This run uses the ASAP7 PDK with modified .lib files. The gates' delay, capacitance and power values were changed, so the results differ from those of the original ASAP7. The other PDK files (.lef, .gds, wire RC) are unchanged.

===== config.mk =====
export PLATFORM = asap7
export DESIGN_NAME = sdio_rsp_receiver_flat
export DESIGN_NICKNAME = d
export VERILOG_FILES = /design/src/rtl/sdio_pkg.sv /design/src/rtl/sdio_rsp_receiver_if.sv /design/src/rtl/sdio_crc7_serial.sv /design/src/rtl/sdio_rsp_receiver.sv /design/src/flat_wrapper.sv
export SDC_FILE = /design/constraint.sdc
export NUM_CORES = 1
export LEC_CHECK = 0
export BC_NLDM_LIB_FILES = /design/modified/asap7sc7p5t_AO_RVT_FF_nldm_211120.lib /design/modified/asap7sc7p5t_INVBUF_RVT_FF_nldm_220122.lib /design/modified/asap7sc7p5t_OA_RVT_FF_nldm_211120.lib /design/modified/asap7sc7p5t_SIMPLE_RVT_FF_nldm_211120.lib /design/modified/asap7sc7p5t_SEQ_RVT_FF_nldm_220123.lib
export BUFFER_PORTS_ARGS = -buffer_cell BUFx2_ASAP7_75t_R
export CAP_MARGIN = 20
export CORE_ASPECT_RATIO = 2
export CORE_MARGIN = 2.5
export CORE_UTILIZATION = 50
export CORNER = BC
export CTS_CLUSTER_DIAMETER = 30
export DETAILED_ROUTE_END_ITERATION = 16
export GPL_TIMING_DRIVEN = 0
export HOLD_SLACK_MARGIN = 5.0
export PLACE_DENSITY = 0.71
export SLEW_MARGIN = 20
export SYNTH_ARGS = -nofsm -noshare
export SYNTH_HDL_FRONTEND = slang
export SYNTH_HIERARCHICAL = 1
export SYNTH_MINIMUM_KEEP_SIZE = 0
export SYNTH_SLANG_ARGS = --single-unit

===== constraint.sdc =====
# times in ps, capacitances in fF
create_clock -name axi_clk -period 290 [get_ports axi_clk]
set_input_delay 43.5 -clock axi_clk [delete_from_list [all_inputs] [get_ports axi_clk]]
set_output_delay 43.5 -clock axi_clk [all_outputs]
set_load 0.5 [all_outputs]

===== src/rtl/sdio_pkg.sv =====
// Shared types, constants and the CRC7 step function for the SDIO command path.
// The command transmitter uses this package too.
package sdio_pkg;

    localparam int RSP_LEN = 48;
    localparam int CRC_LEN = 7;
    localparam logic [CRC_LEN-1:0] CRC7_POLY = 7'h09;

    // Frame bits 47..8 are protected by the CRC7.
    localparam int CRC_SPAN = RSP_LEN - 8;

    typedef enum logic [1:0] {
        IDLE,
        WAIT_START,
        SHIFT,
        CHECK
    } rsp_state_t;

    // One serial step of x^7 + x^3 + 1, MSB-first.
    function automatic logic [CRC_LEN-1:0] crc7_next(input logic [CRC_LEN-1:0] crc,
                                                     input logic din);
        logic fb;
        fb = din ^ crc[CRC_LEN-1];
        return {crc[CRC_LEN-2:0], 1'b0} ^ (fb ? CRC7_POLY : '0);
    endfunction

endpackage


===== src/rtl/sdio_rsp_receiver_if.sv =====
// Handshake and result bundle between the CMD-line sampler/AXI slave and the
// response receiver.
interface sdio_rsp_receiver_if;
    import sdio_pkg::*;

    logic               bit_stb;
    logic               sd_cmd_in;
    logic               rsp_start;
    logic               crc_check_en;
    logic               busy;
    logic               rsp_done;
    logic [RSP_LEN-1:0] cmd_reg;
    logic               cmd_valid;
    logic               crc_error;
    logic               timeout_error;

    modport master (
        output bit_stb,
        output sd_cmd_in,
        output rsp_start,
        output crc_check_en,
        input  busy,
        input  rsp_done,
        input  cmd_reg,
        input  cmd_valid,
        input  crc_error,
        input  timeout_error
    );

    modport slave (
        input  bit_stb,
        input  sd_cmd_in,
        input  rsp_start,
        input  crc_check_en,
        output busy,
        output rsp_done,
        output cmd_reg,
        output cmd_valid,
        output crc_error,
        output timeout_error
    );

endinterface


===== src/rtl/sdio_crc7_serial.sv =====
// Bit-serial CRC7 accumulator; clear wins over enable.
module sdio_crc7_serial
    import sdio_pkg::*;
(
    input  logic               clk,
    input  logic               srst,
    input  logic               clear,
    input  logic               enable,
    input  logic               data_in,
    output logic [CRC_LEN-1:0] crc_out
);

    logic [CRC_LEN-1:0] crc_reg;

    always_ff @(posedge clk) begin
        if (srst) begin
            crc_reg <= '0;
        end else if (clear) begin
            crc_reg <= '0;
        end else if (enable) begin
            crc_reg <= crc7_next(crc_reg, data_in);
        end
    end

    assign crc_out = crc_reg;

endmodule


===== src/rtl/sdio_rsp_receiver.sv =====
// Deserialises a 48-bit SD response from the sampled CMD line, checks framing
// and CRC7, and enforces the NCR start-bit timeout.
module sdio_rsp_receiver
    import sdio_pkg::*;
#(
    parameter int TIMEOUT_BITS = 64,
    parameter int CNT_W        = 7
) (
    input  logic          axi_clk,
    input  logic          axi_reset,
    sdio_rsp_receiver_if.slave rsp
);

    localparam int BIT_W = $clog2(RSP_LEN + 1);

    rsp_state_t         state_reg;
    logic [CNT_W-1:0]   cnt_reg;
    logic [BIT_W-1:0]   bit_cnt_reg;
    logic [RSP_LEN-1:0] shift_reg_reg;
    logic               check_en_reg;
    logic               busy_reg;
    logic               rsp_done_reg;
    logic [RSP_LEN-1:0] cmd_reg_reg;
    logic               cmd_valid_reg;
    logic               crc_error_reg;
    logic               timeout_error_reg;

    logic               crc_clear;
    logic               crc_en;
    logic [CRC_LEN-1:0] crc_value;
    logic               frame_error;
    logic               start_accept;

    // A start arriving alongside rsp_done belongs to the finished response.
    assign start_accept = (state_reg == IDLE) && rsp.rsp_start && !rsp_done_reg;
    assign crc_clear    = start_accept;
    assign crc_en       = rsp.bit_stb &&
                          (((state_reg == WAIT_START) && !rsp.sd_cmd_in) ||
                           ((state_reg == SHIFT) && (bit_cnt_reg < BIT_W'(CRC_SPAN))));

    sdio_crc7_serial u_crc (
        .clk     (axi_clk),
        .srst    (axi_reset),
        .clear   (crc_clear),
        .enable  (crc_en),
        .data_in (rsp.sd_cmd_in),
        .crc_out (crc_value)
    );

    always_comb begin
        frame_error = shift_reg_reg[RSP_LEN-2] || !shift_reg_reg[0] ||
                      (check_en_reg && (shift_reg_reg[CRC_LEN:1] != crc_value));
    end

    always_ff @(posedge axi_clk) begin
        if (axi_reset) begin
            state_reg         <= IDLE;
            cnt_reg           <= '0;
            bit_cnt_reg       <= '0;
            shift_reg_reg     <= '0;
            check_en_reg      <= 1'b0;
            busy_reg          <= 1'b0;
            rsp_done_reg      <= 1'b0;
            cmd_reg_reg       <= '0;
            cmd_valid_reg     <= 1'b0;
            crc_error_reg     <= 1'b0;
            timeout_error_reg <= 1'b0;
        end else begin
            rsp_done_reg  <= 1'b0;
            cmd_valid_reg <= 1'b0;
            case (state_reg)
                IDLE: begin
                    if (start_accept) begin
                        state_reg         <= WAIT_START;
                        crc_error_reg     <= 1'b0;
                        timeout_error_reg <= 1'b0;
                        check_en_reg      <= rsp.crc_check_en;
                        cnt_reg           <= '0;
                        bit_cnt_reg       <= '0;
                        shift_reg_reg     <= '0;
                        busy_reg          <= 1'b1;
                    end
                end
                WAIT_START: begin
                    if (rsp.bit_stb) begin
                        if (!rsp.sd_cmd_in) begin
                            shift_reg_reg <= {shift_reg_reg[RSP_LEN-2:0], 1'b0};
                            bit_cnt_reg   <= BIT_W'(1);
                            state_reg     <= SHIFT;
                        end else begin
                            cnt_reg <= cnt_reg + CNT_W'(1);
                            // This strobe brings the count to TIMEOUT_BITS.
                            if (cnt_reg == CNT_W'(TIMEOUT_BITS - 1)) begin
                                timeout_error_reg <= 1'b1;
                                rsp_done_reg      <= 1'b1;
                                busy_reg          <= 1'b0;
                                state_reg         <= IDLE;
                            end
                        end
                    end
                end
                SHIFT: begin
                    if (rsp.bit_stb) begin
                        shift_reg_reg <= {shift_reg_reg[RSP_LEN-2:0], rsp.sd_cmd_in};
                        bit_cnt_reg   <= bit_cnt_reg + BIT_W'(1);
                        if (bit_cnt_reg == BIT_W'(RSP_LEN - 1)) begin
                            state_reg <= CHECK;
                        end
                    end
                end
                CHECK: begin
                    cmd_reg_reg   <= shift_reg_reg;
                    cmd_valid_reg <= 1'b1;
                    rsp_done_reg  <= 1'b1;
                    crc_error_reg <= frame_error;
                    busy_reg      <= 1'b0;
                    state_reg     <= IDLE;
                end
                default: begin
                    state_reg <= IDLE;
                end
            endcase
        end
    end

    assign rsp.busy          = busy_reg;
    assign rsp.rsp_done      = rsp_done_reg;
    assign rsp.cmd_reg       = cmd_reg_reg;
    assign rsp.cmd_valid     = cmd_valid_reg;
    assign rsp.crc_error     = crc_error_reg;
    assign rsp.timeout_error = timeout_error_reg;

endmodule


===== src/flat_wrapper.sv =====
// flat-port wrapper written by rule: the top's interface ports become plain ports
module sdio_rsp_receiver_flat import sdio_pkg::*;
#(
    parameter int TIMEOUT_BITS = 64,
    parameter int CNT_W        = 7
)
  (axi_clk, axi_reset, rsp_bit_stb, rsp_sd_cmd_in, rsp_rsp_start, rsp_crc_check_en, rsp_busy, rsp_rsp_done, rsp_cmd_reg, rsp_cmd_valid, rsp_crc_error, rsp_timeout_error);
  sdio_rsp_receiver_if rsp_i ();
  input  logic axi_clk;
  input  logic axi_reset;
  input wire logic [$bits(rsp_i.bit_stb)-1:0] rsp_bit_stb;
  input wire logic [$bits(rsp_i.sd_cmd_in)-1:0] rsp_sd_cmd_in;
  input wire logic [$bits(rsp_i.rsp_start)-1:0] rsp_rsp_start;
  input wire logic [$bits(rsp_i.crc_check_en)-1:0] rsp_crc_check_en;
  output wire logic [$bits(rsp_i.busy)-1:0] rsp_busy;
  output wire logic [$bits(rsp_i.rsp_done)-1:0] rsp_rsp_done;
  output wire logic [$bits(rsp_i.cmd_reg)-1:0] rsp_cmd_reg;
  output wire logic [$bits(rsp_i.cmd_valid)-1:0] rsp_cmd_valid;
  output wire logic [$bits(rsp_i.crc_error)-1:0] rsp_crc_error;
  output wire logic [$bits(rsp_i.timeout_error)-1:0] rsp_timeout_error;
  assign rsp_i.bit_stb = rsp_bit_stb;
  assign rsp_i.sd_cmd_in = rsp_sd_cmd_in;
  assign rsp_i.rsp_start = rsp_rsp_start;
  assign rsp_i.crc_check_en = rsp_crc_check_en;
  assign rsp_busy = rsp_i.busy;
  assign rsp_rsp_done = rsp_i.rsp_done;
  assign rsp_cmd_reg = rsp_i.cmd_reg;
  assign rsp_cmd_valid = rsp_i.cmd_valid;
  assign rsp_crc_error = rsp_i.crc_error;
  assign rsp_timeout_error = rsp_i.timeout_error;
  sdio_rsp_receiver #(.TIMEOUT_BITS(TIMEOUT_BITS), .CNT_W(CNT_W)) u_core (.axi_clk(axi_clk), .axi_reset(axi_reset), .rsp(rsp_i));
endmodule

===== asap7_excerpts/config.mk =====
# Excerpt of asap7/config.mk
# The design's config.mk overrides what is set with ?=.
export DONT_USE_CELLS          = *x1p*_ASAP7* *xp*_ASAP7*
export DONT_USE_CELLS          += SDF* ICG*
export IO_PLACER_H             ?= M4
export IO_PLACER_V             ?= M5
export PLACE_DENSITY ?= 0.60
export MIN_ROUTING_LAYER       ?= M2
export MIN_CLK_ROUTING_LAYER   ?= M4
export MAX_ROUTING_LAYER       ?= M7

===== asap7_excerpts/tech.lef =====
# Excerpt of asap7/lef/asap7_tech_1x_201209.lef
LAYER M1
  TYPE ROUTING ;
  DIRECTION VERTICAL ;
  PITCH 0.036 ;
  WIDTH 0.018 ;
END M1
LAYER M2
  TYPE ROUTING ;
  DIRECTION HORIZONTAL ;
  WIDTH 0.018 ;
  PITCH 0.045 0.036 ;
END M2
LAYER M3
  TYPE ROUTING ;
  DIRECTION VERTICAL ;
  PITCH 0.036 ;
  WIDTH 0.018 ;
END M3
LAYER M4
  TYPE ROUTING ;
  DIRECTION HORIZONTAL ;
  PITCH 0.048 ;
  WIDTH 0.024 ;
END M4
LAYER M5
  TYPE ROUTING ;
  DIRECTION VERTICAL ;
  PITCH 0.048 ;
  WIDTH 0.024 ;
END M5
LAYER M6
  TYPE ROUTING ;
  DIRECTION HORIZONTAL ;
  PITCH 0.064 ;
  WIDTH 0.032 ;
END M6
LAYER M7
  TYPE ROUTING ;
  DIRECTION VERTICAL ;
  PITCH 0.064 ;
  WIDTH 0.032 ;
  TYPE ROUTING ;
  DIRECTION VERTICAL ;
END M7
# Excerpt of asap7/lef/asap7sc7p5t_28_R_1x_220121a.lef
SITE asap7sc7p5t
  CLASS CORE ;
  SIZE 0.054 BY 0.270 ;
END asap7sc7p5t

===== asap7_excerpts/setRC.tcl =====
# Excerpt of asap7/setRC.tcl
# Resistance in kohm and capacitance in fF, per um of wire. Final timing uses extracted values instead.
set_layer_rc -layer M2 -resistance 4.62311E-02 -capacitance 1.84542E-01
set_layer_rc -layer M3 -resistance 3.63251E-02 -capacitance 1.53955E-01
set_layer_rc -layer M4 -resistance 2.03083E-02 -capacitance 1.89434E-01
set_layer_rc -layer M5 -resistance 1.93005E-02 -capacitance 1.71593E-01
set_layer_rc -layer M6 -resistance 1.18619E-02 -capacitance 1.76146E-01
set_layer_rc -layer M7 -resistance 1.25311E-02 -capacitance 1.47030E-01
set_wire_rc -signal -resistance 3.23151E-02 -capacitance 1.73323E-01
set_wire_rc -clock -resistance 5.13971E-02 -capacitance 1.44549E-01

===== asap7_excerpts/modified/cells.lib =====
/* modified .lib: these are not the original PDK's values */
/* Excerpt of the modified library that the flow read. It holds, for a selection of cell families,
   the type with the most total area after synthesis of run 1. It also covers part of the worst
   setup path after layout of run 1. Some of that path's arcs have their delay table, with only the
   index points near the path's slews and loads. Further tables are examples, with their first few
   index points only. Units and nominal conditions, the same in each file, are given once.
   Everything else is left out. */
/* /design/modified/asap7sc7p5t_AO_RVT_FF_nldm_211120.lib (modified) */
library (asap7sc7p5t_AO_RVT_FF_nldm_211120) {
  delay_model : table_lookup;
  capacitive_load_unit (1,ff);
  leakage_power_unit : "1pW";
  time_unit : "1ps";
  voltage_unit : "1V";
  input_threshold_pct_fall : 50;
  input_threshold_pct_rise : 50;
  nom_voltage : 0.77;
  output_threshold_pct_fall : 50;
  output_threshold_pct_rise : 50;
  slew_lower_threshold_pct_fall : 10;
  slew_lower_threshold_pct_rise : 10;
  slew_upper_threshold_pct_fall : 90;
  slew_upper_threshold_pct_rise : 90;
  lu_table_template (delay_template_7x7_x1) {
    variable_1 : input_net_transition;
    variable_2 : total_output_net_capacitance;
  }
  cell (AOI21x1_ASAP7_75t_R) {
    area : 0.11664;
    leakage_power () {
      value : 68.6737;
    }
    pin (Y) {
      direction : output;
      function : "(!A1 * !B) + (!A2 * !B)";
      max_capacitance : 23.04;
      timing () {
        related_pin : "A1";
        timing_sense : negative_unate;
        timing_type : combinational;
        cell_rise (delay_template_7x7_x1) {
          index_1 ("5, 10, 20");
          index_2 ("0.36, 0.72, 1.44");
          values ( \
            "8.59412, 10.0863, 12.9294", \
            "9.94802, 11.6069, 14.4992", \
            "11.8004, 13.7105, 17.1206" \
          );
        }
      }
    }
    pin (A1) {
      direction : input;
      capacitance : 1.1654;
      rise_capacitance : 1.14988;
      fall_capacitance : 1.1654;
    }
    pin (A2) {
      direction : input;
      capacitance : 1.02438;
      rise_capacitance : 1.02351;
      fall_capacitance : 1.02438;
    }
    pin (B) {
      direction : input;
      capacitance : 1.16712;
      rise_capacitance : 1.16712;
      fall_capacitance : 1.16478;
    }
  }
}
/* /design/modified/asap7sc7p5t_INVBUF_RVT_FF_nldm_220122.lib (modified) */
library (asap7sc7p5t_INVBUF_RVT_FF_nldm_211120) {
  lu_table_template (delay_template_7x7_x1) {
    variable_1 : input_net_transition;
    variable_2 : total_output_net_capacitance;
  }
  power_lut_template (power_template_7x7_x1) {
    variable_1 : input_transition_time;
    variable_2 : total_output_net_capacitance;
  }
  cell (BUFx2_ASAP7_75t_R) {
    area : 0.0729;
    leakage_power () {
      value : 65.2339;
    }
    pin (Y) {
      direction : output;
      function : "A";
      max_capacitance : 92.16;
      internal_power () {
        related_pin : "A";
        rise_power (power_template_7x7_x1) {
          index_1 ("5, 10, 20");
          index_2 ("1.44, 2.88");
          values ( \
            "0.207282, 0.216742", \
            "0.201078, 0.209315", \
            "0.19581, 0.201565" \
          );
        }
      }
    }
    pin (A) {
      direction : input;
      capacitance : 0.55396;
      rise_capacitance : 0.55396;
      fall_capacitance : 0.553638;
    }
  }
  cell (BUFx6f_ASAP7_75t_R) {
    area : 0.1458;
    pin (Y) {
      direction : output;
      function : "A";
      max_capacitance : 184.32;
      timing () {
        related_pin : "A";
        timing_sense : positive_unate;
        timing_type : combinational;
        cell_fall (delay_template_7x7_x1) {
          index_1 ("10, 20, 40");
          index_2 ("2.88, 5.76, 11.52");
          values ( \
            "13.2314, 14.8343, 17.5676", \
            "16.2762, 17.9039, 20.5871", \
            "20.6462, 22.3641, 25.1717" \
          );
        }
      }
    }
    pin (A) {
      direction : input;
      capacitance : 1.27983;
      rise_capacitance : 1.27983;
      fall_capacitance : 1.27644;
    }
  }
  cell (INVx1_ASAP7_75t_R) {
    area : 0.04374;
    leakage_power () {
      value : 16.3081;
    }
    pin (Y) {
      direction : output;
      function : "!A";
      max_capacitance : 46.08;
      timing () {
        related_pin : "A";
        timing_sense : negative_unate;
        timing_type : combinational;
        cell_rise (delay_template_7x7_x1) {
          index_1 ("10, 20, 40");
          index_2 ("0.72, 1.44");
          values ( \
            "8.13408, 10.7901", \
            "10.6842, 14.2122", \
            "14.2466, 18.925" \
          );
        }
      }
    }
    pin (A) {
      direction : input;
      capacitance : 0.567484;
      rise_capacitance : 0.567453;
      fall_capacitance : 0.567484;
    }
  }
}
/* /design/modified/asap7sc7p5t_OA_RVT_FF_nldm_211120.lib (modified) */
library (asap7sc7p5t_OA_RVT_FF_nldm_211120) {
  lu_table_template (delay_template_7x7_x1) {
    variable_1 : input_net_transition;
    variable_2 : total_output_net_capacitance;
  }
  power_lut_template (power_template_7x7_x1) {
    variable_1 : input_transition_time;
    variable_2 : total_output_net_capacitance;
  }
  cell (OA211x2_ASAP7_75t_R) {
    area : 0.11664;
    leakage_power () {
      value : 53.8363;
    }
    pin (Y) {
      direction : output;
      function : "(A1 * B * C) + (A2 * B * C)";
      max_capacitance : 92.16;
      internal_power () {
        related_pin : "C";
        when : "(!A1 * A2 * B)";
        rise_power (power_template_7x7_x1) {
          index_1 ("5, 10, 20");
          index_2 ("1.44, 2.88, 5.76");
          values ( \
            "0.241871, 0.248194, 0.257926", \
            "0.239628, 0.245737, 0.255553", \
            "0.236844, 0.242005, 0.245015" \
          );
        }
      }
    }
    pin (A1) {
      direction : input;
      capacitance : 0.438344;
      rise_capacitance : 0.434678;
      fall_capacitance : 0.438344;
    }
    pin (A2) {
      direction : input;
      capacitance : 0.462039;
      rise_capacitance : 0.461754;
      fall_capacitance : 0.462039;
    }
    pin (B) {
      direction : input;
      capacitance : 0.353984;
      rise_capacitance : 0.353984;
      fall_capacitance : 0.348536;
    }
    pin (C) {
      direction : input;
      capacitance : 0.362281;
      rise_capacitance : 0.362281;
      fall_capacitance : 0.355705;
    }
  }
  cell (OAI21x1_ASAP7_75t_R) {
    area : 0.11664;
    pin (Y) {
      direction : output;
      function : "(!A1 * !A2) + (!B)";
      max_capacitance : 46.08;
      timing () {
        related_pin : "A2";
        timing_sense : negative_unate;
        timing_type : combinational;
        cell_fall (delay_template_7x7_x1) {
          index_1 ("10, 20");
          index_2 ("1.44, 2.88, 5.76");
          values ( \
            "7.50191, 10.0474, 15.0764", \
            "8.83415, 11.6285, 16.8424" \
          );
        }
      }
    }
    pin (A1) {
      direction : input;
      capacitance : 1.00376;
      rise_capacitance : 1.00376;
      fall_capacitance : 0.992185;
    }
    pin (A2) {
      direction : input;
      capacitance : 0.873925;
      rise_capacitance : 0.872864;
      fall_capacitance : 0.873925;
    }
    pin (B) {
      direction : input;
      capacitance : 1.1169;
      rise_capacitance : 1.1164;
      fall_capacitance : 1.1169;
    }
  }
}
/* /design/modified/asap7sc7p5t_SIMPLE_RVT_FF_nldm_211120.lib (modified) */
library (asap7sc7p5t_SIMPLE_RVT_FF_nldm_250407) {
  lu_table_template (delay_template_7x7) {
    variable_1 : input_net_transition;
    variable_2 : total_output_net_capacitance;
  }
  cell (AND2x2_ASAP7_75t_R) {
    area : 0.08748;
    cell_leakage_power : 47.5225;
    leakage_power () {
      value : 47.5225;
    }
    pin (Y) {
      direction : output;
      function : "(A * B)";
      max_capacitance : 92.16;
      timing () {
        related_pin : "A";
        timing_sense : positive_unate;
        timing_type : combinational;
        cell_rise (delay_template_7x7) {
          index_1 ("10, 20");
          index_2 ("1.44, 2.88, 5.76");
          values ( \
            "16.1074, 18.6905, 23.1446", \
            "17.9061, 20.5029, 24.9702" \
          );
        }
      }
    }
    pin (A) {
      direction : input;
      capacitance : 0.480698;
      rise_capacitance : 0.480698;
      fall_capacitance : 0.471101;
    }
    pin (B) {
      direction : input;
      capacitance : 0.490459;
      rise_capacitance : 0.489718;
      fall_capacitance : 0.490459;
    }
  }
  cell (NAND2x1_ASAP7_75t_R) {
    area : 0.08748;
    cell_leakage_power : 44.5439;
    leakage_power () {
      value : 44.5439;
    }
    pin (Y) {
      direction : output;
      function : "(!A) + (!B)";
      max_capacitance : 46.08;
      timing () {
        related_pin : "A";
        timing_sense : negative_unate;
        timing_type : combinational;
        cell_fall (delay_template_7x7) {
          index_1 ("10, 20");
          index_2 ("0.72, 1.44");
          values ( \
            "5.22138, 6.55358", \
            "6.10507, 7.64179" \
          );
        }
      }
    }
    pin (A) {
      direction : input;
      capacitance : 0.766076;
      rise_capacitance : 0.766076;
      fall_capacitance : 0.74217;
    }
    pin (B) {
      direction : input;
      capacitance : 0.76719;
      rise_capacitance : 0.766047;
      fall_capacitance : 0.76719;
    }
  }
  cell (NOR2x1_ASAP7_75t_R) {
    area : 0.08748;
    cell_leakage_power : 21.5603;
    leakage_power () {
      value : 21.5603;
    }
    pin (Y) {
      direction : output;
      function : "(!A * !B)";
      max_capacitance : 46.08;
      timing () {
        related_pin : "A";
        timing_sense : negative_unate;
        timing_type : combinational;
        cell_rise (delay_template_7x7) {
          index_1 ("5, 10");
          index_2 ("0.72, 1.44, 2.88");
          values ( \
            "5.35426, 6.84497, 9.76061", \
            "6.316, 7.85429, 10.7845" \
          );
        }
      }
    }
    pin (A) {
      direction : input;
      capacitance : 0.81708;
      rise_capacitance : 0.789563;
      fall_capacitance : 0.81708;
    }
    pin (B) {
      direction : input;
      capacitance : 0.828143;
      rise_capacitance : 0.828143;
      fall_capacitance : 0.826673;
    }
  }
  cell (OR3x1_ASAP7_75t_R) {
    area : 0.08748;
    cell_leakage_power : 48.7805;
    leakage_power () {
      value : 48.7805;
    }
    pin (Y) {
      direction : output;
      function : "(A) + (B) + (C)";
      max_capacitance : 46.08;
      timing () {
        related_pin : "A";
        timing_sense : positive_unate;
        timing_type : combinational;
        cell_rise (delay_template_7x7) {
          index_1 ("5, 10");
          index_2 ("0.72, 1.44, 2.88");
          values ( \
            "9.98553, 12.0661, 15.9658", \
            "11.3922, 13.4754, 17.3826" \
          );
        }
      }
    }
    pin (A) {
      direction : input;
      capacitance : 0.594862;
      rise_capacitance : 0.594862;
      fall_capacitance : 0.593745;
    }
    pin (B) {
      direction : input;
      capacitance : 0.558;
      rise_capacitance : 0.547329;
      fall_capacitance : 0.558;
    }
    pin (C) {
      direction : input;
      capacitance : 0.588104;
      rise_capacitance : 0.576178;
      fall_capacitance : 0.588104;
    }
  }
  cell (XOR2x2_ASAP7_75t_R) {
    area : 0.16038;
    cell_leakage_power : 135.639;
    leakage_power () {
      value : 135.639;
    }
    pin (Y) {
      direction : output;
      function : "(A * !B) + (!A * B)";
      max_capacitance : 92.16;
      timing () {
        related_pin : "A";
        timing_sense : non_unate;
        timing_type : combinational;
        cell_rise (delay_template_7x7) {
          index_1 ("5, 10");
          index_2 ("1.44, 2.88, 5.76");
          values ( \
            "20.4197, 22.705, 26.5953", \
            "21.7168, 24.0057, 27.8952" \
          );
        }
      }
    }
    pin (A) {
      direction : input;
      capacitance : 0.826536;
      rise_capacitance : 0.762537;
      fall_capacitance : 0.826536;
    }
    pin (B) {
      direction : input;
      capacitance : 0.897844;
      rise_capacitance : 0.897844;
      fall_capacitance : 0.892416;
    }
  }
}
/* /design/modified/asap7sc7p5t_SEQ_RVT_FF_nldm_220123.lib (modified) */
library (asap7sc7p5t_SEQ_RVT_FF_nldm_220123) {
  lu_table_template (delay_template_7x7) {
    variable_1 : input_net_transition;
    variable_2 : total_output_net_capacitance;
  }
  power_lut_template (passive_power_template_7x1) {
    variable_1 : input_transition_time;
  }
  cell (DFFHQNx1_ASAP7_75t_R) {
    area : 0.2916;
    leakage_power () {
      value : 135.628;
    }
    pin (QN) {
      direction : output;
      function : "IQN";
      max_capacitance : 46.08;
      timing () {
        related_pin : "CLK";
        timing_sense : non_unate;
        timing_type : rising_edge;
        cell_fall (delay_template_7x7) {
          index_1 ("5, 10, 20");
          index_2 ("1.44, 2.88");
          values ( \
            "51.1783, 59.4387", \
            "53.3635, 61.6258", \
            "57.2473, 65.501" \
          );
        }
      }
    }
    pin (CLK) {
      direction : input;
      capacitance : 0.386287;
      rise_capacitance : 0.382912;
      fall_capacitance : 0.386287;
      internal_power () {
        when : "(!D * !QN)";
        fall_power (passive_power_template_7x1) {
          index_1 ("5, 10, 20");
          values ( \
            "0.430663, 0.427187, 0.424093" \
          );
        }
      }
    }
    pin (D) {
      direction : input;
      capacitance : 0.459799;
      rise_capacitance : 0.459799;
      fall_capacitance : 0.458249;
    }
    ff (IQN,IQNN) {
      clocked_on : "CLK";
      next_state : "!D";
    }
  }
}

(results with the modified .lib)
## Cells and area after synthesis of run 1, for the excerpt's cell types

Instances and area:

| library cell | count | total area (um^2) |
|---|---|---|
| DFFHQNx1 | 124 | 36.158 |
| OA211x2 | 60 | 6.998 |
| BUFx2 | 85 | 6.196 |
| NAND2x1 | 61 | 5.336 |
| AND2x2 | 54 | 4.724 |
| INVx1 | 69 | 3.018 |
| XOR2x2 | 7 | 1.123 |
| OAI21x1 | 9 | 1.050 |
| OR3x1 | 11 | 0.962 |
| BUFx6f | 6 | 0.875 |
| AOI21x1 | 7 | 0.816 |
| NOR2x1 | 8 | 0.700 |
| types not in the excerpt (20) | 108 | 13.151 |
| total | 609 | 81.109 |

## Cell delays on the worst setup path of the routed design of run 1

With extracted wires. A load is pins plus wire; the timer also models wire resistance, so a delay can differ from the table's value at that load.

- Kind: register to register
- Clock arrival at the launching flip-flop: 58.7 ps

Arcs:

| library cell | arc | edge in and out | input wire delay (ps) | input transition (ps) | fanout | load capacitance (fF) | arc delay (ps) |
|---|---|---|---|---|---|---|---|
| DFFHQNx1 | CLK -> QN | rise -> fall | 0.0 | 10.2 | 2 | 1.80 | 55.5 |
| BUFx4f | A -> Y | fall -> fall | 0.1 | 27.9 | 10 | 9.75 | 23.4 |
| INVx4 | A -> Y | fall -> rise | 1.3 | 17.5 | 7 | 5.34 | 12.5 |
| AND2x2 | A -> Y | rise -> rise | 0.2 | 15.8 | 4 | 3.51 | 20.6 |
| OAI21x1 | A2 -> Y | rise -> fall | 0.4 | 15.5 | 4 | 3.81 | 12.4 |
| BUFx3 | A -> Y | fall -> fall | 0.4 | 20.4 | 10 | 12.21 | 25.2 |
| BUFx4f | A -> Y | fall -> fall | 2.6 | 26.2 | 10 | 11.58 | 23.7 |
| INVx1 | A -> Y | fall -> rise | 0.4 | 19.6 | 1 | 0.95 | 11.7 |
| OA21x2 | B -> Y | rise -> rise | 0.1 | 13.8 | 6 | 5.92 | 20.7 |
| BUFx6f | A -> Y | rise -> rise | 2.1 | 21.1 | 10 | 6.58 | 17.3 |
| NAND2x1 | A -> Y | rise -> fall | 0.6 | 10.5 | 1 | 0.57 | 5.0 |
| OA211x2 | C -> Y | fall -> fall | 0.0 | 7.4 | 1 | 1.60 | 24.5 |
| BUFx6f | A -> Y | fall -> fall | 0.2 | 10.1 | 1 | 0.67 | 12.0 |

- Data arrival time: 331.5 ps
- Data required time: 340.7 ps
- Path slack: 9.2 ps

(results with the modified .lib)
==> flow_metrics.tcl, run 1 <==
set metrics [dict create \
    wl_per_cell_um 1.80 \
    first_global_vias 5155 \
    layout-drive-gt1-share_pct 46.5 \
    ios 59 \
    ys_warn_count 34 \
    diodes 0 \
    wirelength_um 1490 \
    cts_resized 0 \
    clockBufferDepth 2 \
    htree_num_levels 4 \
    rsz0062_at_grt "no" \
    synth_top_area_cell "DFFHQNx1" \
    ant_nets 0 \
    hold_class "input pin to flip-flop" \
    place_ws_ps 5.54 \
    ys_seq_elements 124 \
    grt_pass1_wl_um 2400 \
    synth_cell_types 32 \
    fin_worst_hold_slack_ps 9.43 \
    routabilityCongestion 0.540 \
    critPathKind "flip-flop to flip-flop" \
    syn-num-nets 615 \
    synth_area_um2 81.1 \
    seq_area_frac_synth_pct 44.6 \
    vias 5128 \
    clock_skew_ps 3.64 \
    end_kind "flip-flop" \
    setup_tns_ps 0 \
    overflow 0 \
    synth_top_area_share_pct 44.6 \
    grtUsageTotal_pct 5.67 \
    cts_tree "built" \
    core-area_um2 157 \
    vias_per_cell 6.19 \
    syn_avg_cell_area_um2 0.133 \
    hold_violations 0 \
    power.leakage_nw 44.8 \
    tightest_slew_ps 63.8 \
    initialDrtViolationCount 72 \
    min_period_over_period_pct 96.8 \
    crit_path_start_kind "flip-flop" \
    dieArea_um2 322 \
    timing.final.ws_setup_ps 9.16 \
    synth_comb_area_leader "compound AO/OA/AOI/OAI gates" \
    synthAdderAreaFrac_pct 0 \
    synth-compound-area-share_pct 21.6 \
    drt_first_pass_iters 4 \
    die_w_um 14.0 \
    drc 0 \
    final_max_slew_viol_count 0 \
    status "finished clean" \
    die_y_um 23.0 \
    relSlewSlack_pct 80.1 \
    clk_latency_ps 59 \
    port_buffers 57 \
    numCtsBuffers 17 \
    min_period_ps 281 \
    clock_sinks 124 \
    initial_core_util_pct 51.6 \
    synth_cells 609 \
    syn_to_final_growth_pct 15.7 \
    critPathArrivalTime_ps 332 \
    fmax_mhz 3560 \
    critPathRequiredTime_ps 341 \
    p_per_area_mw_per_mm2 17500 \
    rows 65 \
    crit_fanout 10 \
    final_nets 693 \
    clockRootBuffer "BUFx4" \
    synth_simple_gate_area_share_pct 18.4 \
    post-dp-hpwl_um 1160 \
    ir_worst_vdd_mv 4.74 \
    synth_area_leaders "DFFHQNx1, OAI22x1, OA211x2" \
    clk_pin_slew_worst_paths_ps 10 \
    maxCapViolations 0 \
    grt_start_max_net_pins 17 \
    setup_violations 0 \
    synth_xor_area_share_pct 1.82 \
]
[synthesized netlist by cell type (all sizes together)]
cell type,count
OA211,60
AO21,7
XNOR2,1
INV,75
OR3,12
AND3,11
OAI21,9
NAND3,3
BUF,96
AND4,6
NAND2,62
NOR2,8
AOI21,7
AO32,1
OR5,1
XOR2,8
OAI22,48
OA21,7
AND2,54
DFFHQN,124
OR2,2
AO31,1
OR4,6
[what timing repair did]
action                     in CTS  in global routing
hold buffers                    0                  0
setup buffers                   0                  2
setup endpoints to repair       0                  4
[cell usage in the layout (no fill, tap or decap), types with 8 or more instances in the layout]
cell type    n
BUFx10      16
DFFHQNx1   124
AND2x2      54
OAI22x1     48
OAI21x1      9
AND3x1      11
NOR2x1       8
INVx1       69
OR3x1       11
NAND2x1     61
BUFx2      142
OA211x2     60
[worst max-delay path: stages, from the launching register on]
cell and delay [ps]:
DFFHQNx1 55, BUFx4f 23, INVx4 12, AND2x2 21, OAI21x1 12, BUFx3 25
BUFx4f 24, INVx1 12, OA21x2 21, BUFx6f 17, NAND2x1 5, OA211x2 24
BUFx6f 12
[through the flow]
step | util (%) | area [µm²] | power, mW | cells
floorplan | - | 81.1 | 0.963 | 609
global placement | 56.6 | 89.1 | 1.08 | 796
detailed placement | 56.6 | 89.1 | 1.08 | 796
CTS | 59.6 | 93.7 | 1.66 | 827
global route | 59.7 | 93.9 | 1.71 | 829
finish | 59.7 | 93.9 | 1.64 | 829
[final timing paths]
| check | start | endpoint | slack [ps] | cells after the start |
|---|---|---|---|---|
| worst max register to register | u_core/state_reg[1]$_SDFFE_PP0P_ | u_core/u_crc/crc_out[1]$_SDFFE_PP0P_ | 9 | 12 |
| worst min-delay path | rsp_crc_check_en | u_core/check_en_reg$_SDFFE_PP0P_ | 9 | 3 |
| worst min register to register | u_core/rsp.busy$_SDFFE_PP0P_ | u_core/rsp.busy$_SDFFE_PP0P_ | 46 | 1 |
| worst max-delay path | u_core/state_reg[1]$_SDFFE_PP0P_ | u_core/u_crc/crc_out[1]$_SDFFE_PP0P_ | 9 | 12 |
[per-layer routing]
metal	GRT usage [%]	share of wire, %	wire length, µm
M3	13.3	57	853
M5	1.40	1.9	29
M6	0	0	0
M7	0	0	0
M2	10.2	36	531
M4	2.29	5.2	78
[final cells by class]
type | instances | area, µm²
multi-input combinational | 314 | 33.9
sequential | 124 | 36.2
buffer | 96 | 7.60
fill | 860 | 63.5
clock buffer | 19 | 3.60
timing repair buffer | 59 | 4.33
tap | 130 | 3.79
clock inverter | 12 | 1.04
inverter | 75 | 3.41
[power by group]
part	switching [mW]	leakage (nW)	internal, mW	total (mW)
registers	0.0275	18.4	0.458	0.486
logic	0.326	23.5	0.259	0.585
clock network	0.240	2.94	0.333	0.573
total	0.594	44.8	1.05	1.64
[kinds of logic (layout without fill, tap and decap cells)]
group	after synthesis	count (layout)
buffers and inverters	171	261
flip-flops	124	124
AND/OR/NAND/NOR	165	165
XOR/XNOR	9	9
AO/OA/AOI/OAI	140	140
Note: power is estimated with default switching activity, not from simulation.
==> run 2, diff against run 1 <==
- ABC_AREA: not set -> 1
- PLACE_DENSITY: 0.71 -> 0.7
(results with the modified .lib)
==> run 2 against run 1 <==
- sequential share of layout area decreased by 3.9 points
- first-iteration DRC count increased by 60%
- combinational power increased by 5.1%
- cell area increased by 11%
- worst hold slack got worse by 1.3 ps
- power increased by 1.5%
==> flow_metrics.tcl, run 2 <==
set metrics [dict create \
    min_period_ps 250 \
    die_w_um 14.6 \
    setup_violations 0 \
    final_common_cell "NOR2x1" \
    crit_fanout 10 \
    wirelength_um 1580 \
    critPathKind "flip-flop to flip-flop" \
    synth_area_um2 91.2 \
    drc 0 \
    hold_class "input pin to flip-flop" \
    mostFrequentLayoutCells "NOR2x1, BUFx2, DFFHQNx1" \
    layout-drive-gt1-share_pct 33.1 \
    wl_per_cell_um 1.62 \
    p_total_mw 1.67 \
    min_period_over_period_pct 86.3 \
    vias_per_cell 5.55 \
    dp_cells 943 \
    overflow 0 \
    post-dp-hpwl_um 1240 \
    seq_area_frac_synth_pct 39.6 \
    clockBufferDepth 2 \
    synth-compound-area-share_pct 9.70 \
    wl_m2_um 556 \
    first_global_vias 5512 \
    critPathArrivalTime_ps 298 \
    ys_seq_elements 124 \
    end_kind "flip-flop" \
    grtUsageTotal_pct 5.64 \
    yosys-top-cells-count "NOR2x1, DFFHQNx1, BUFx2" \
    drt_first_pass_iters 4 \
    syn_avg_cell_area_um2 0.122 \
    dieArea_um2 351 \
    rsz0062_at_grt "no" \
    numCtsBuffers 17 \
    status "finished clean" \
    crit_path_start_kind "flip-flop" \
    grt_pass1_wl_um 2570 \
    die_y_um 24.1 \
    wl_m3_um 908 \
    clock_skew_ps 3.54 \
    fmax_mhz 4000 \
    final_cells 977 \
    maxCapViolations 0 \
    synth_area_leaders "DFFHQNx1, NOR2x1, NAND2x1" \
    port_buffers 58 \
    power.leakage_nw 45.6 \
    synth_cell_types 27 \
    synth_cells 745 \
    initial_core_util_pct 50.8 \
    fin_worst_hold_slack_ps 8.17 \
    routabilityCongestion 0.522 \
    clk_latency_ps 59 \
    clk_pin_slew_worst_paths_ps 10 \
    final_max_slew_viol_count 0 \
    synth_xor_area_share_pct 2.67 \
    clockRootBuffer "BUFx4" \
    clock_sinks 124 \
    synth_top_area_cell "DFFHQNx1" \
    syn_to_final_growth_pct 14.4 \
    tightest_slew_ps 64.8 \
    ys_warn_count 34 \
    critPathRequiredTime_ps 337 \
    synth_flop_cell "DFFHQNx1" \
    setup_tns_ps 0 \
    synth_simple_gate_area_share_pct 36.3 \
    cts_tree "built" \
    syn-num-nets 751 \
    ios 59 \
    core-area_um2 180 \
    synth_top_area_share_pct 39.6 \
    hold_violations 0 \
    diodes 0 \
    grt_start_max_net_pins 17 \
    ir_worst_vdd_mv 4.68 \
    synth_async_sr_flop_share_pct 0 \
    htree_num_levels 4 \
    vias 5422 \
    route.m4.wl_um 80 \
    p_per_area_mw_per_mm2 16000 \
    rows 70 \
    relSlewSlack_pct 79.7 \
    synth_comb_area_leader "simple AND/OR/NAND/NOR gates" \
    synthAdderAreaFrac_pct 0 \
    synth.most_common_cell "NOR2x1" \
    initialDrtViolationCount 115 \
    ant_nets 0 \
    cts_resized 0 \
    final_nets 830 \
]
-- run 2: cell types whose count changed after synthesis, sizes merged, moves of 10 or more --
cell   change
NOR2     +267
AND2      -53
OAI22     -48
BUF       -13
OA21      +12
OA211     -12
OR3       -12
AND3      -11
NAND2     +10
-- run 2: layout make-up --
| cell class | count | area [µm²] |
|---|---|---|
| plain buffers | 83 | 6.72 |
| clock buffers | 19 | 3.60 |
| clock inverters | 13 | 1.08 |
| fillers | 1023 | 75.3 |
| inverters | 83 | 3.91 |
| multi-input cells | 455 | 44.4 |
| flip-flops and latches | 124 | 36.2 |
| well taps | 140 | 4.08 |
| repair buffers | 60 | 4.37 |
-- run 2: through the flow --
step	util, %	setup WS, ps	cell area [µm²]
after floorplan	-	59.3	91.2
after global placement	55.4	36.8	99.5
after detailed placement	55.4	35.5	99.5
after CTS	58.1	39.9	104
after global routing	58.1	28.1	104
final	58.1	39.7	104
-- run 2: timing repair --
item / in CTS / in global routing
endpoints found under the hold margin: 2 / 0
setup buffers: 0 / 0
hold buffers: 2 / 0
-- run 2: critical path, cell delays in order, from the launching register on --
cell and delay (ps):
DFFHQNx1 77, INVx2 20, NAND2x2 15, INVx4 12, OAI21x1 18, BUFx6f 20, BUFx6f 17, NOR2x1 10
BUFx6f 16, INVx2 12, OA21x2 16
-- run 2: cell families (layout without fill, tap and decap cells) --
group           Yosys count  count (layout)
compound gates           78              78
xor+xnor                 15              15
buf+inv                 166             258
flops                   124             124
simple gates            362             362
-- run 2: worst paths after layout --
check                                   startpoint                                    to  slack (ps)  cells after the start
hold reg to reg       u_core/rsp.busy$_SDFFE_PP0P_          u_core/rsp.busy$_SDFFE_PP0P_          54                      3
hold / removal                       rsp_sd_cmd_in  u_core/u_crc/crc_out[3]$_SDFFE_PP0P_           8                      5
setup reg to reg  u_core/state_reg[1]$_SDFFE_PP0P_  u_core/u_crc/crc_out[1]$_SDFFE_PP0P_          40                     10
setup / recovery  u_core/state_reg[1]$_SDFFE_PP0P_  u_core/u_crc/crc_out[1]$_SDFFE_PP0P_          40                     10
-- run 2: power by group --
part,switching (mW),total (mW),internal [mW]
registers,0.0256,0.475,0.449
clock network,0.245,0.579,0.333
logic,0.361,0.615,0.254
total,0.632,1.67,1.04
-- run 2: routing by layer --
metal	vias up	track usage (%)	part of all wire, %
M1	2375	-	-
M2	2876	9.98	35
M6	0	0	0
M7	-	0	0
M4	47	2.09	5.1
M3	124	13.3	57
M5	0	1.54	2.3
